===== config.mk =====
export PLATFORM = ihp-sg13g2
export DESIGN_NAME = hazard_unit_flat
export DESIGN_NICKNAME = d
export VERILOG_FILES = /design/src/rtl/hazard_if.sv /design/src/rtl/hazard_unit.sv /design/src/flat_wrapper.sv
export SDC_FILE = /design/constraint.sdc
export NUM_CORES = 1
export LEC_CHECK = 0
export BUFFER_PORTS_ARGS = -buffer_cell sg13g2_buf_2
export CELL_PAD_IN_SITES_DETAIL_PLACEMENT = 0
export CELL_PAD_IN_SITES_GLOBAL_PLACEMENT = 1
export CORE_ASPECT_RATIO = 1.1
export CORE_MARGIN = 24
export CORE_UTILIZATION = 46
export DETAILED_ROUTE_END_ITERATION = 12
export PLACE_DENSITY = 0.95
export SLEW_MARGIN = 10
export SYNTH_ARGS = -nofsm -noshare
export SYNTH_HDL_FRONTEND = slang
export SYNTH_SLANG_ARGS = --single-unit

===== constraint.sdc =====
create_clock -name clk -period 3.7 [get_ports clk]
set_input_delay 1.11 -clock clk [delete_from_list [all_inputs] [get_ports clk]]
set_output_delay 1.11 -clock clk [all_outputs]
set_load 0.005 [all_outputs]

===== src/rtl/hazard_if.sv =====
// Signal bundle between the pipeline control logic and the hazard unit.
// No valid/ready handshake here: every signal is level-sensitive and is sampled in the cycle it is presented.
interface hazard_if #(
    parameter int CNT_W = 32
);
    logic [4:0]       Rs1_D, Rs2_D;
    logic [4:0]       Rs1_E, Rs2_E;
    logic [4:0]       Rd_E, Rd_M, Rd_W;
    logic             RegWrite_M, RegWrite_W;
    logic [1:0]       ResultSrc_E;
    logic             PCSrc_E;
    logic             MultiCycle_E;
    logic             Stall_F, Stall_D, Flush_D;
    logic             Stall_E, Flush_E, Bubble_M;
    logic [1:0]       ForwardA_E, ForwardB_E;
    logic             MC_Done;
    logic [CNT_W-1:0] StallCycles, FlushEvents;
    logic             state_dbg;

    modport master (
        output Rs1_D, Rs2_D, Rs1_E, Rs2_E, Rd_E, Rd_M, Rd_W,
               RegWrite_M, RegWrite_W, ResultSrc_E, PCSrc_E, MultiCycle_E,
        input  Stall_F, Stall_D, Flush_D, Stall_E, Flush_E, Bubble_M,
               ForwardA_E, ForwardB_E, MC_Done, StallCycles, FlushEvents, state_dbg
    );

    modport slave (
        input  Rs1_D, Rs2_D, Rs1_E, Rs2_E, Rd_E, Rd_M, Rd_W,
               RegWrite_M, RegWrite_W, ResultSrc_E, PCSrc_E, MultiCycle_E,
        output Stall_F, Stall_D, Flush_D, Stall_E, Flush_E, Bubble_M,
               ForwardA_E, ForwardB_E, MC_Done, StallCycles, FlushEvents, state_dbg
    );
endinterface


===== src/rtl/hazard_unit.sv =====
// Pipeline hazard control: operand forwarding, load-use/branch stall and flush,
// multi-cycle execute sequencing and saturating stall/flush counters.
module hazard_unit #(
    parameter int MC_LATENCY = 4,
    parameter int CNT_W      = 32
) (
    input logic   clk,
    input logic   rst,
    hazard_if.slave hif
);
    localparam int CW = (MC_LATENCY > 2) ? $clog2(MC_LATENCY) : 1;

    typedef enum logic {IDLE = 1'b0, BUSY = 1'b1} state_t;

    state_t           state, state_next;
    logic [CW-1:0]    cnt, cnt_next;
    logic [CNT_W-1:0] stall_cycles, flush_events;

    logic stall_f, stall_d, flush_d, stall_e, flush_e, bubble_m, mc_done;
    logic lw_stall;
    logic [1:0] fwd_a, fwd_b;

    // Forwarding: the younger result in M beats the older one in W.
    always_comb begin
        fwd_a = 2'b00;
        if (hif.RegWrite_M && hif.Rd_M != 5'd0 && hif.Rd_M == hif.Rs1_E)
            fwd_a = 2'b10;
        else if (hif.RegWrite_W && hif.Rd_W != 5'd0 && hif.Rd_W == hif.Rs1_E)
            fwd_a = 2'b01;
    end

    always_comb begin
        fwd_b = 2'b00;
        if (hif.RegWrite_M && hif.Rd_M != 5'd0 && hif.Rd_M == hif.Rs2_E)
            fwd_b = 2'b10;
        else if (hif.RegWrite_W && hif.Rd_W != 5'd0 && hif.Rd_W == hif.Rs2_E)
            fwd_b = 2'b01;
    end

    // A taken branch squashes the dependent instruction, so no load-use stall then.
    assign lw_stall = (hif.ResultSrc_E == 2'b01) && (hif.Rd_E != 5'd0) &&
                      ((hif.Rd_E == hif.Rs1_D) || (hif.Rd_E == hif.Rs2_D)) &&
                      !hif.PCSrc_E;

    always_ff @(posedge clk) begin
        if (rst) begin
            state <= IDLE;
            cnt   <= '0;
        end else begin
            state <= state_next;
            cnt   <= cnt_next;
        end
    end

    // While reset is held every control output stays low, so an aborted op never raises MC_Done.
    always_comb begin
        state_next = state;
        cnt_next   = cnt;
        stall_f    = 1'b0;
        stall_d    = 1'b0;
        flush_d    = 1'b0;
        stall_e    = 1'b0;
        flush_e    = 1'b0;
        bubble_m   = 1'b0;
        mc_done    = 1'b0;
        if (!rst) begin
            case (state)
                IDLE: begin
                    if (hif.MultiCycle_E) begin
                        if (MC_LATENCY == 1) begin
                            mc_done = 1'b1;
                        end else begin
                            stall_f    = 1'b1;
                            stall_d    = 1'b1;
                            stall_e    = 1'b1;
                            bubble_m   = 1'b1;
                            state_next = BUSY;
                            cnt_next   = CW'(MC_LATENCY - 2);
                        end
                    end else begin
                        stall_f = lw_stall;
                        stall_d = lw_stall;
                        flush_e = lw_stall | hif.PCSrc_E;
                        flush_d = hif.PCSrc_E;
                    end
                end
                BUSY: begin
                    if (cnt != '0) begin
                        stall_f  = 1'b1;
                        stall_d  = 1'b1;
                        stall_e  = 1'b1;
                        bubble_m = 1'b1;
                        cnt_next = cnt - 1'b1;
                    end else begin
                        mc_done    = 1'b1;
                        state_next = IDLE;
                    end
                end
                default: state_next = IDLE;
            endcase
        end
    end

    always_ff @(posedge clk) begin
        if (rst) begin
            stall_cycles <= '0;
            flush_events <= '0;
        end else begin
            if (stall_f && stall_cycles != '1)
                stall_cycles <= stall_cycles + 1'b1;
            if (hif.PCSrc_E && flush_events != '1)
                flush_events <= flush_events + 1'b1;
        end
    end

    assign hif.Stall_F     = stall_f;
    assign hif.Stall_D     = stall_d;
    assign hif.Flush_D     = flush_d;
    assign hif.Stall_E     = stall_e;
    assign hif.Flush_E     = flush_e;
    assign hif.Bubble_M    = bubble_m;
    assign hif.ForwardA_E  = fwd_a;
    assign hif.ForwardB_E  = fwd_b;
    assign hif.MC_Done     = mc_done;
    assign hif.StallCycles = stall_cycles;
    assign hif.FlushEvents = flush_events;
    assign hif.state_dbg   = state;
endmodule


===== src/flat_wrapper.sv =====
// flat-port wrapper written by rule: the top's interface ports become plain ports
module hazard_unit_flat 
#(
    parameter int MC_LATENCY = 4,
    parameter int CNT_W      = 32
)
  (clk, rst, hif_Rs1_D, hif_Rs2_D, hif_Rs1_E, hif_Rs2_E, hif_Rd_E, hif_Rd_M, hif_Rd_W, hif_RegWrite_M, hif_RegWrite_W, hif_ResultSrc_E, hif_PCSrc_E, hif_MultiCycle_E, hif_Stall_F, hif_Stall_D, hif_Flush_D, hif_Stall_E, hif_Flush_E, hif_Bubble_M, hif_ForwardA_E, hif_ForwardB_E, hif_MC_Done, hif_StallCycles, hif_FlushEvents, hif_state_dbg);
  hazard_if #(.CNT_W(CNT_W)) hif_i ();
  input logic clk;
  input logic rst;
  input wire logic [$bits(hif_i.Rs1_D)-1:0] hif_Rs1_D;
  input wire logic [$bits(hif_i.Rs2_D)-1:0] hif_Rs2_D;
  input wire logic [$bits(hif_i.Rs1_E)-1:0] hif_Rs1_E;
  input wire logic [$bits(hif_i.Rs2_E)-1:0] hif_Rs2_E;
  input wire logic [$bits(hif_i.Rd_E)-1:0] hif_Rd_E;
  input wire logic [$bits(hif_i.Rd_M)-1:0] hif_Rd_M;
  input wire logic [$bits(hif_i.Rd_W)-1:0] hif_Rd_W;
  input wire logic [$bits(hif_i.RegWrite_M)-1:0] hif_RegWrite_M;
  input wire logic [$bits(hif_i.RegWrite_W)-1:0] hif_RegWrite_W;
  input wire logic [$bits(hif_i.ResultSrc_E)-1:0] hif_ResultSrc_E;
  input wire logic [$bits(hif_i.PCSrc_E)-1:0] hif_PCSrc_E;
  input wire logic [$bits(hif_i.MultiCycle_E)-1:0] hif_MultiCycle_E;
  output wire logic [$bits(hif_i.Stall_F)-1:0] hif_Stall_F;
  output wire logic [$bits(hif_i.Stall_D)-1:0] hif_Stall_D;
  output wire logic [$bits(hif_i.Flush_D)-1:0] hif_Flush_D;
  output wire logic [$bits(hif_i.Stall_E)-1:0] hif_Stall_E;
  output wire logic [$bits(hif_i.Flush_E)-1:0] hif_Flush_E;
  output wire logic [$bits(hif_i.Bubble_M)-1:0] hif_Bubble_M;
  output wire logic [$bits(hif_i.ForwardA_E)-1:0] hif_ForwardA_E;
  output wire logic [$bits(hif_i.ForwardB_E)-1:0] hif_ForwardB_E;
  output wire logic [$bits(hif_i.MC_Done)-1:0] hif_MC_Done;
  output wire logic [$bits(hif_i.StallCycles)-1:0] hif_StallCycles;
  output wire logic [$bits(hif_i.FlushEvents)-1:0] hif_FlushEvents;
  output wire logic [$bits(hif_i.state_dbg)-1:0] hif_state_dbg;
  assign hif_i.Rs1_D = hif_Rs1_D;
  assign hif_i.Rs2_D = hif_Rs2_D;
  assign hif_i.Rs1_E = hif_Rs1_E;
  assign hif_i.Rs2_E = hif_Rs2_E;
  assign hif_i.Rd_E = hif_Rd_E;
  assign hif_i.Rd_M = hif_Rd_M;
  assign hif_i.Rd_W = hif_Rd_W;
  assign hif_i.RegWrite_M = hif_RegWrite_M;
  assign hif_i.RegWrite_W = hif_RegWrite_W;
  assign hif_i.ResultSrc_E = hif_ResultSrc_E;
  assign hif_i.PCSrc_E = hif_PCSrc_E;
  assign hif_i.MultiCycle_E = hif_MultiCycle_E;
  assign hif_Stall_F = hif_i.Stall_F;
  assign hif_Stall_D = hif_i.Stall_D;
  assign hif_Flush_D = hif_i.Flush_D;
  assign hif_Stall_E = hif_i.Stall_E;
  assign hif_Flush_E = hif_i.Flush_E;
  assign hif_Bubble_M = hif_i.Bubble_M;
  assign hif_ForwardA_E = hif_i.ForwardA_E;
  assign hif_ForwardB_E = hif_i.ForwardB_E;
  assign hif_MC_Done = hif_i.MC_Done;
  assign hif_StallCycles = hif_i.StallCycles;
  assign hif_FlushEvents = hif_i.FlushEvents;
  assign hif_state_dbg = hif_i.state_dbg;
  hazard_unit #(.MC_LATENCY(MC_LATENCY), .CNT_W(CNT_W)) u_core (.clk(clk), .rst(rst), .hif(hif_i));
endmodule

==> results of run 1 <==
## cell usage in the layout, fill, tap and decap left out, types with 7 or more instances in the layout
cell and count:
nor3_1 18, o21ai_1 14, xnor2_1 14, and4_1 7
buf_2 118, nor2_1 53, nand2_1 17, buf_8 16
nand4_1 27, dfrbpq_1 67, nor2b_1 12, and2_1 9
a21o_1 11, xor2_1 40, nand3_1 34, inv_1 38
or3_1 9, nor4_1 14, mux2_1 10, buf_1 26
tiehi 67, a21oi_1 32
## sequential cells by signal, summed over array words and instances (netlist names)
signal                  cells
u_core.hif.FlushEvents     32
u_core.cnt                  2
u_core.hif.StallCycles     32
u_core.hif.state_dbg        1
## cell families after synthesis
| kind of cell | Yosys count |
|---|---|
| XOR/XNOR | 54 |
| AND/OR/NAND/NOR | 229 |
| flip-flops | 67 |
| AO/OA/AOI/OAI | 63 |
| other | 1 |
| buffers and inverters | 55 |
| multiplexers | 10 |
## worst max-delay path, delay by kind of cell
family	cells	cell delay [ps]
AOI/OAI and AO/OA	2	380
xor gates and xnor gates	1	110
buffers and inverters	2	220
and+or+nand+nor	1	150
## power by group
part	internal, W	switching, W
logic	0.0000387	0.0000544
clock network	0.000336	0.000215
registers	0.000985	0.00000443
total	0.00136	0.000274
## layout make-up
| cell class | instances | area (sq um) |
|---|---|---|
| Clock buffer | 17 | 392 |
| Clock inverter | 13 | 70.8 |
| Fill cell | 870 | 6210 |
| Inverter | 25 | 136 |
| Multi-Input combinational cell | 356 | 3830 |
| Sequential cell | 67 | 3280 |
| Tie cell | 67 | 486 |
| Timing Repair Buffer | 144 | 1260 |
## worst max path at each step
stage | startpoint | end | slack [ps] | depth (start not counted)
5_1_grt | hif_Rd_E[4] | hif_Stall_D | 490 | 6
2_1_floorplan | hif_Rd_E[4] | hif_Stall_F | 700 | 7
3_5_place_dp | hif_Rd_E[4] | hif_Stall_F | 600 | 6
6_report | hif_Rd_E[4] | hif_Stall_F | 630 | 6
4_1_cts | hif_Rd_E[4] | hif_Stall_F | 600 | 6
3_3_place_gp | hif_Rd_E[4] | hif_Stall_D | 640 | 6
## routing by layer
| metal | up-vias | part of all wire [%] | global-route usage, % |
|---|---|---|---|
| Metal1 | 2080 | - | - |
| Metal2 | 1669 | 59 | 19.4 |
| Metal3 | 75 | 38 | 9.80 |
| Metal5 | - | 0 | 0 |
| Metal4 | 0 | 2.7 | 0.272 |
## per-stage QoR
stage,total power (W),area (sq um),setup slack [ps]
detailed placement,0.00109,9000,603
CTS,0.00165,9460,602
floorplan,0.00105,8030,697
global placement,0.00109,9000,644
global route,0.00169,9460,489
finish,0.00163,9460,625
==> metrics.csv, run 1 <==
stage,metric,value,unit
clocking,ctsHoldBuffers,0,
worst_hold_path,whs_endpoint,u_core.hif.FlushEvents[24],
placement,gp_congestion,0.519,
yosys,synth_area,7550,sq um
route,wl_metal3,6190,um
timing,tightest_slew,430,ps
final_layout,final_cells,689,
yosys,synth_compound_area_share,8.38,%
timing,setup_viol,0,
placement,hpwl,13400,um
floorplan,core-area,15700,sq um
timing,skew,5.12,ps
yosys,yosysWarnings,1,
yosys,synth.area.top_cells,"dfrbpq_1, xor2_1, nor2_1, nand3_1, nand4_1",
power,vdd_ir_drop_max,1760,uV
timing,fmax,0.325,GHz
grt,grt_usage,7.11,%
final_layout,area_growth_syn_to_layout,25.3,%
route,drt_iter0_drc,200,
final_layout,antenna_cells,0,
route,metal2Wirelength,9650,um
clocking,clk_latency,330,ps
power,power_leakage,425,nW
floorplan,die_h,182,um
yosys,synthSimpleGateAreaFrac,29.6,%
clocking,clockBufferDepth,2,
status,violations,fanout limit,
grt,grt_pass1_vias,3873,
grt,grt_max_degree,17,
grt,gr-total-overflow,0,
run,cap_viol_max_count,0,
critical_path,timing.rr.end,u_core.hif.FlushEvents[19],
timing,slew_headroom,82.8,%
yosys,synth_comb_area_leader,simple AND/OR/NAND/NOR gates,
timing,tns,0,ps
timing,slew_violations,0,
yosys,synth.avg_cell_area,15.8,sq um
timing,fin_crit,3070,ps
floorplan,rows,34,
status,status,"finished, violations left",
worst_hold_path,min_path_cells,2,
final_layout,layout-drive-gt1-share,20.9,%
final_layout,final_util,60.4,%
timing,hold_viol,0,
critical_path,worst-endpoint-required,2590,ps
clocking,cts.clk_slew.worst_paths,30,ps
clocking,cts-resized-gates,0,
floorplan,design.portCount,119,
clocking,cts_root_buffer,buf_4,
grt,antenna_found_initial,0,
timing,fin_crit_sh,83.1,%
critical_path,critPathCaptureType,primary output,
yosys,synth_cell_type_count,33,
yosys,synthXorXnorAreaFrac,10.4,%
yosys,synth.most_common_cell,dfrbpq_1,
clocking,post-cts-setup-buffers,0,
critical_path,max_stage_delay,250,ps
route,vias,3824,
yosys,synthCells,479,
timing,hold_ws,309,ps
timing,rsz0062_at_grt,false,
critical_path,r2r_cells,7,
yosys,synthMuxAreaShare,2.40,%
final_layout,nNetsFinal,721,
worst_hold_path,hold_path.class,register to register,
critical_path,rr_startpoint,u_core.hif.FlushEvents[0],
critical_path,arrival,1960,ps
route,totalWireLength,16300,um
yosys,ys_ff_latch,67,
route,first_pass_iters,4,
route,wl_metal4,442,um
critical_path,startpoint_type,input pin,
route,drc,0,
route,postRouteAntennaNets,0,
placement,dp.cells,659,
clocking,cts_tree,built,
grt,grt_pass1_wl,25400,um
yosys,synth_commonest_cells,"dfrbpq_1, nor2_1, xor2_1",
critical_path,cp_max_fo,3,
yosys,synthFlopType,dfrbpq_1,
timing,drv_fanout,1,
power,power_density,173,nW/um^2
floorplan,start_util,48.2,%
critical_path,cp_slowest_cell,o21ai_1,
yosys,yosys.area.top_type_share,43.5,%
route,post_drt_wl_per_cell,23.6,um
worst_hold_path,hold_start,u_core.hif.FlushEvents[24],
critical_path,cpMostUsedCell,buf_2,
clocking,cts.htree.levels,4,
clocking,cts_buffers,17,
critical_path,worstPathCellList,buf_2 -> xor2_1 -> nor3_1 -> a22oi_1 -> o21ai_1 -> buf_2,
placement,port_buffers,118,
clocking,clock_sinks,67,
floorplan,dieArea,31000,sq um
yosys,yosysTopAreaCell,dfrbpq_1,
floorplan,tap-cell-count,0,
floorplan,dieWidth,170,um
yosys,ys_seq_area_share,43.5,%
critical_path,path_class,input pin to primary output,
critical_path,rrSetupSlack,1830,ps
route,viasPerCell,5.55,
No activity file was read; power rests on OpenSTA's default activity.
==> run 2: changes to the inputs <==
CORE_UTILIZATION = 42   (was 46)
PLACE_DENSITY = 0.94   (was 0.95)
clock period = 3.15 ns   (was 3.7 ns; I/O delays follow)
==> run 2 against run 1 <==
- the run still ends with fanout limit unresolved
- critical path depth increased by 2
- clock skew increased by 3.8 ps
- clock power increased by 19%
- via count increased by 6.2%
- sequential power increased by 17%
- combinational power increased by 19%
- sequential share of layout area about the same
- critical path type unchanged
- largest cell class unchanged
==> metrics.csv, run 2 (synthesis results as in run 1) <==
stage,metric,value,unit,change
final_layout,multi_input_area,3830,sq um,unchanged
power,vdd_ir_drop_max,1740,uV,was 1760 uV
placement,hpwl,14300,um,was 13400 um
critical_path,r2r_cells,7,,unchanged
grt,grt_usage,7.27,%,was 7.11%
placement,port_buffers,118,,unchanged
final_layout,nNetsFinal,720,,was 721
clocking,cts_root_buffer,buf_4,,unchanged
clocking,cts_buffers,17,,unchanged
grt,grt_pass1_vias,3996,,was 3873
clocking,post-cts-setup-buffers,0,,unchanged
floorplan,tap-cell-count,0,,unchanged
clocking,cts_tree,built,,unchanged
timing,tns,0,ps,unchanged
final_layout,final_cells,688,,was 689
floorplan,rows,36,,was 34
worst_hold_path,hold_path.class,register to register,,unchanged
route,drt_iter0_drc,228,,was 200
final_layout,antenna_cells,0,,unchanged
worst_hold_path,whs_endpoint,u_core.hif.FlushEvents[24],,unchanged
power,finalPower,0.00193,W,was 0.00163 W
route,first_pass_iters,4,,unchanged
run,cap_viol_max_count,0,,unchanged
timing,fin_crit,2810,ps,
floorplan,design.portCount,119,,unchanged
grt,antenna_found_initial,0,,unchanged
clocking,clockBufferDepth,2,,unchanged
timing,fmax,0.356,GHz,
final_layout,layout_common_cells,"buf_2, dfrbpq_1, tiehi, nor2_1, xor2_1",,unchanged
route,viasPerCell,5.90,,was 5.55
timing,rsz0062_at_grt,false,,unchanged
power,power_density,204,nW/um^2,was 173 nW/um^2
route,vias,4060,,was 3824
final_layout,area_growth_syn_to_layout,25.2,%,was 25.3%
final_layout,fillers,1000,,was 870
floorplan,dieWidth,176,um,was 170 um
route,totalWireLength,17700,um,was 16300 um
floorplan,die_h,189,um,was 182 um
critical_path,arrival,1860,ps,was 1960 ps
worst_hold_path,hold_start,u_core.hif.FlushEvents[24],,unchanged
timing,hold_ws,314,ps,was 309 ps
floorplan,dieArea,33200,sq um,was 31000 sq um
status,status,"finished, violations left",,unchanged
timing,skew,8.93,ps,was 5.12 ps
clocking,ctsHoldBuffers,0,,unchanged
status,violations,fanout limit,,unchanged
timing,tightest_slew,413,ps,was 430 ps
timing,hold_viol,0,,unchanged
critical_path,cp_max_fo,3,,unchanged
clocking,cts.htree.levels,4,,unchanged
critical_path,timing.rr.end,u_core.hif.FlushEvents[15],,was u_core.hif.FlushEvents[19]
timing,slew_violations,0,,unchanged
timing,slew_headroom,83.5,%,was 82.8%
clocking,clk_latency,330,ps,about the same
floorplan,core-area,17400,sq um,was 15700 sq um
critical_path,startpoint_type,input pin,,unchanged
timing,fin_crit_sh,89.2,%,
grt,grt_pass1_wl,27600,um,was 25400 um
clocking,cts.clk_slew.worst_paths,30,ps,about the same
power,power_leakage,535,nW,was 425 nW
critical_path,rrSetupSlack,1220,ps,was 1830 ps
final_layout,layout-drive-gt1-share,20.9,%,about the same
grt,gr-total-overflow,0,,unchanged
critical_path,path_class,input pin to primary output,,unchanged
route,drc,0,,unchanged
clocking,cts-resized-gates,0,,unchanged
placement,gp_congestion,0.520,,was 0.519
floorplan,start_util,43.5,%,was 48.2%
final_layout,final_common_cell,buf_2,,unchanged
critical_path,critPathCaptureType,primary output,,unchanged
route,postRouteAntennaNets,0,,unchanged
clocking,clock_sinks,67,,unchanged
critical_path,rr_startpoint,u_core.hif.FlushEvents[0],,unchanged
route,post_drt_wl_per_cell,25.7,um,was 23.6 um
worst_hold_path,min_path_cells,2,,unchanged
final_layout,final_util,54.4,%,was 60.4%
critical_path,worst-endpoint-required,2200,ps,was 2590 ps
grt,grt_max_degree,17,,unchanged
timing,drv_fanout,1,,unchanged
timing,setup_viol,0,,unchanged
final_layout,ff_latch_area,3280,sq um,unchanged
placement,dp.cells,658,,was 659
==> run 2: cell count changes in the layout (fill, tap and decap cells not counted) <==
cell,delta
buf_1,-1
==> run 2: layer usage <==
layer / routed length, um / up-vias / share of wire (%) / GRT usage [%]
Metal1: - / 2078 / - / -
Metal2: 10100 / 1838 / 57 / 20.0
Metal3: 6750 / 144 / 38 / 9.94
Metal4: 813 / 0 / 4.6 / 0.308
Metal5: 0 / - / 0 / 0
==> run 2: stage by stage <==
step,setup WS (ps),instance area (sq um)
2_1_floorplan,477,8030
3_3_place_gp,408,8990
3_5_place_dp,371,8990
4_1_cts,368,9450
5_1_grt,289,9450
6_report,341,9450
==> run 2: worst max-delay path by stage <==
| stage | start | to | slack [ps] | cells after the start |
|---|---|---|---|---|
| 2_1_floorplan | hif_Rd_E[4] | hif_Stall_F | 480 | 7 |
| 3_3_place_gp | hif_Rd_E[4] | hif_Flush_E | 410 | 8 |
| 3_5_place_dp | hif_Rd_E[4] | hif_Stall_F | 370 | 6 |
| 4_1_cts | hif_Rd_E[4] | hif_Stall_F | 370 | 6 |
| 5_1_grt | hif_Rd_E[4] | hif_Flush_E | 290 | 8 |
| 6_report | hif_Rd_E[4] | hif_Flush_E | 340 | 8 |
==> run 2: layout make-up <==
cell class	count	share of cell area [%]
clock inverter	13	0.749
multi-input combinational	356	40.6
sequential	67	34.7
timing repair buffer	143	13.2
inverter	25	1.44
clock buffer	17	4.15
tie	67	5.14
==> run 2: worst max-delay path, stage by stage <==
cell     delay [ps]
buf_2            80
xor2_1          110
nor3_1          160
a22oi_1         150
inv_1            60
a21oi_1          90
nor4_1          140
buf_2           120
==> run 2: report_power, final <==
part | switching [W] | internal, W | total, W
Sequential | 0.00000535 | 0.00116 | 0.00116
Combinational | 0.0000656 | 0.0000453 | 0.000111
Clock | 0.000262 | 0.000395 | 0.000657
Total | 0.000332 | 0.00160 | 0.00193
==> run 3: changes to the inputs <==
CORE_UTILIZATION = 43   (was 42)
CTS_BUF_LIST = sg13g2_buf_2 sg13g2_buf_4 sg13g2_buf_8   (was not set)
PLACE_DENSITY = 0.95   (was 0.94)
==> run 3 against run 2 <==
- the run still ends with fanout limit unresolved
- register-to-register slack improved by 30 ps
- die area down 1.7%
- routed wire length decreased by 6.4%
- first-iteration DRC count rose by 12%
- sequential share of layout area is essentially flat
- core utilization grew 0.66 points
- final area is essentially flat
- non-clock buffer count grew 1
- global-route usage fell by 0.37 points
- clock power is 2% lower
- fmax rose by 3.3%
- critical endpoint is now hif_Stall_D
==> metrics.csv, run 3 (synthesis results as in run 1) <==
stage,metric,value,unit,change
status,status,"finished, violations left",,unchanged
status,violations,fanout limit,,unchanged
timing,fmax,0.368,GHz,was 0.356 GHz
route,totalWireLength,16500,um,was 17700 um
run,cap_viol_max_count,0,,unchanged
clocking,cts_root_buffer,buf_4,,unchanged
clocking,clock_sinks,67,,unchanged
floorplan,rows,36,,unchanged
route,first_pass_iters,4,,unchanged
critical_path,critPathCaptureType,primary output,,unchanged
power,internal_power,0.00160,W,about the same
final_layout,layout-drive-gt1-share,20.9,%,about the same
placement,place_area,9000,sq um,was 8990 sq um
power,swShare,16.6,%,was 17.2%
floorplan,start_util,44.0,%,was 43.5%
grt,grt_usage,6.90,%,was 7.27%
clocking,cts-resized-gates,0,,unchanged
route,vias,3893,,was 4060
timing,tightest_slew,402,ps,was 413 ps
floorplan,design.portCount,119,,unchanged
timing,tns,0,ps,unchanged
worst_hold_path,whs_endpoint,u_core.hif.FlushEvents[24],,unchanged
final_layout,antenna_cells,0,,unchanged
critical_path,rrSetupSlack,1250,ps,was 1220 ps
power,vdd_ir_drop_max,3340,uV,was 1740 uV
timing,skew,4.46,ps,was 8.93 ps
timing,slew_violations,0,,unchanged
grt,grt_pass1_wl,25900,um,was 27600 um
route,drc,0,,unchanged
floorplan,core-area,17200,sq um,was 17400 sq um
timing,fin_crit,2720,ps,was 2810 ps
critical_path,path_class,input pin to primary output,,unchanged
final_layout,final_cell_area,9460,sq um,was 9450 sq um
route,postRouteAntennaNets,0,,unchanged
power,seq_power_share,60.7,%,was 60.2%
grt,gr-total-overflow,0,,unchanged
final_layout,final_util,55.1,%,was 54.4%
worst_hold_path,hold_start,u_core.hif.FlushEvents[24],,unchanged
placement,gp_congestion,0.526,,was 0.520
clocking,post-cts-setup-buffers,0,,unchanged
worst_hold_path,min_path_cells,2,,unchanged
power,power_switching,0.000319,W,was 0.000332 W
floorplan,die_h,187,um,was 189 um
critical_path,cp_max_fo,3,,unchanged
placement,dp_worst_setup_slack,400,ps,was 371 ps
timing,fin_crit_sh,86.3,%,was 89.2%
grt,grt_max_degree,17,,unchanged
timing,slew_headroom,84.0,%,was 83.5%
power,pwr-share-comb,5.7,%,about the same
power,p_clk_share,33.7,%,was 34.0%
worst_hold_path,hold_path.class,register to register,,unchanged
critical_path,r2r_cells,7,,unchanged
final_layout,fillers,969,,was 1000
placement,port_buffers,118,,unchanged
clocking,cts.clk_slew.worst_paths,30,ps,about the same
timing,hold_viol,0,,unchanged
clocking,cts_buffers,17,,unchanged
timing,setup_viol,0,,unchanged
critical_path,timing.rr.end,u_core.hif.FlushEvents[19],,was u_core.hif.FlushEvents[15]
power,power_leakage,524,nW,was 535 nW
clocking,clk_latency,330,ps,about the same
grt,grt_pass1_vias,3884,,was 3996
critical_path,startpoint_type,input pin,,unchanged
route,viasPerCell,5.65,,was 5.90
clocking,cts.htree.levels,4,,unchanged
route,drt_iter0_drc,255,,was 228
timing,drv_fanout,1,,unchanged
critical_path,rr_startpoint,u_core.hif.FlushEvents[0],,unchanged
clocking,ctsHoldBuffers,0,,unchanged
placement,hpwl,13500,um,was 14300 um
floorplan,dieArea,32600,sq um,was 33200 sq um
clocking,clockBufferDepth,2,,unchanged
floorplan,tap-cell-count,0,,unchanged
floorplan,dieWidth,174,um,was 176 um
final_layout,nNetsFinal,721,,was 720
route,post_drt_wl_per_cell,24.0,um,was 25.7 um
timing,rsz0062_at_grt,false,,unchanged
critical_path,arrival,1770,ps,was 1860 ps
clocking,cts_tree,built,,unchanged
timing,worst_slack,430,ps,was 341 ps
final_layout,final_common_cell,buf_2,,unchanged
power,finalPower,0.00192,W,was 0.00193 W
critical_path,worst-endpoint-required,2200,ps,about the same
final_layout,layout_common_cells,"buf_2, dfrbpq_1, tiehi, nor2_1, xor2_1",,unchanged
grt,antenna_found_initial,0,,unchanged
final_layout,area_growth_syn_to_layout,25.3,%,was 25.2%
power,power_density,203,nW/um^2,was 204 nW/um^2
run 3: worst max path at each step:
stage,start,cells after the start,end,slack [ps]
6_report,hif_Rd_E[4],6,hif_Stall_D,430
5_1_grt,hif_Rd_E[4],6,hif_Stall_F,260
4_1_cts,hif_Rd_E[4],6,hif_Stall_F,400
3_5_place_dp,hif_Rd_E[4],6,hif_Stall_F,400
3_3_place_gp,hif_Rd_E[4],6,hif_Stall_D,410
2_1_floorplan,hif_Rd_E[4],7,hif_Stall_F,480
run 3: worst max-delay path, cell delays in order:
cell and delay, ps:
buf_2 80, xor2_1 110, nor3_1 150, a22oi_1 120
o21ai_1 230, buf_2 140
run 3: cell type report:
type / instances / area (sq um) / area share (%)
multi-input cells: 356 / 3830 / 40.5
clock inverters: 13 / 70.8 / 0.748
inverters: 25 / 136 / 1.44
flip-flops and latches: 67 / 3280 / 34.7
clock buffers: 17 / 392 / 4.14
tie cells: 67 / 486 / 5.14
repair buffers: 144 / 1260 / 13.3
run 3: layer usage:
metal | track usage (%) | wire, um | up-vias
Metal1 | - | - | 2074
Metal2 | 19.6 | 9860 | 1717
Metal3 | 9.31 | 6120 | 102
Metal4 | 0.0981 | 568 | 0
Metal5 | 0 | 0 | -
run 3: stage by stage:
stage          instances  hold WS, ps
2_1_floorplan        545          282
3_5_place_dp         659          307
5_1_grt              689          345
4_1_cts              689          317
6_report             689          318
3_3_place_gp         659          296
run 3: power groups by stage:
stage | combinational, W | clock, W | sequential, W
floorplan | 0.0000631 | 0 | 0.00117
global placement | 0.000104 | 0 | 0.00117
detailed placement | 0.000107 | 0 | 0.00117
CTS | 0.000108 | 0.000665 | 0.00116
global route | 0.000122 | 0.000703 | 0.00116
finish | 0.000109 | 0.000645 | 0.00116
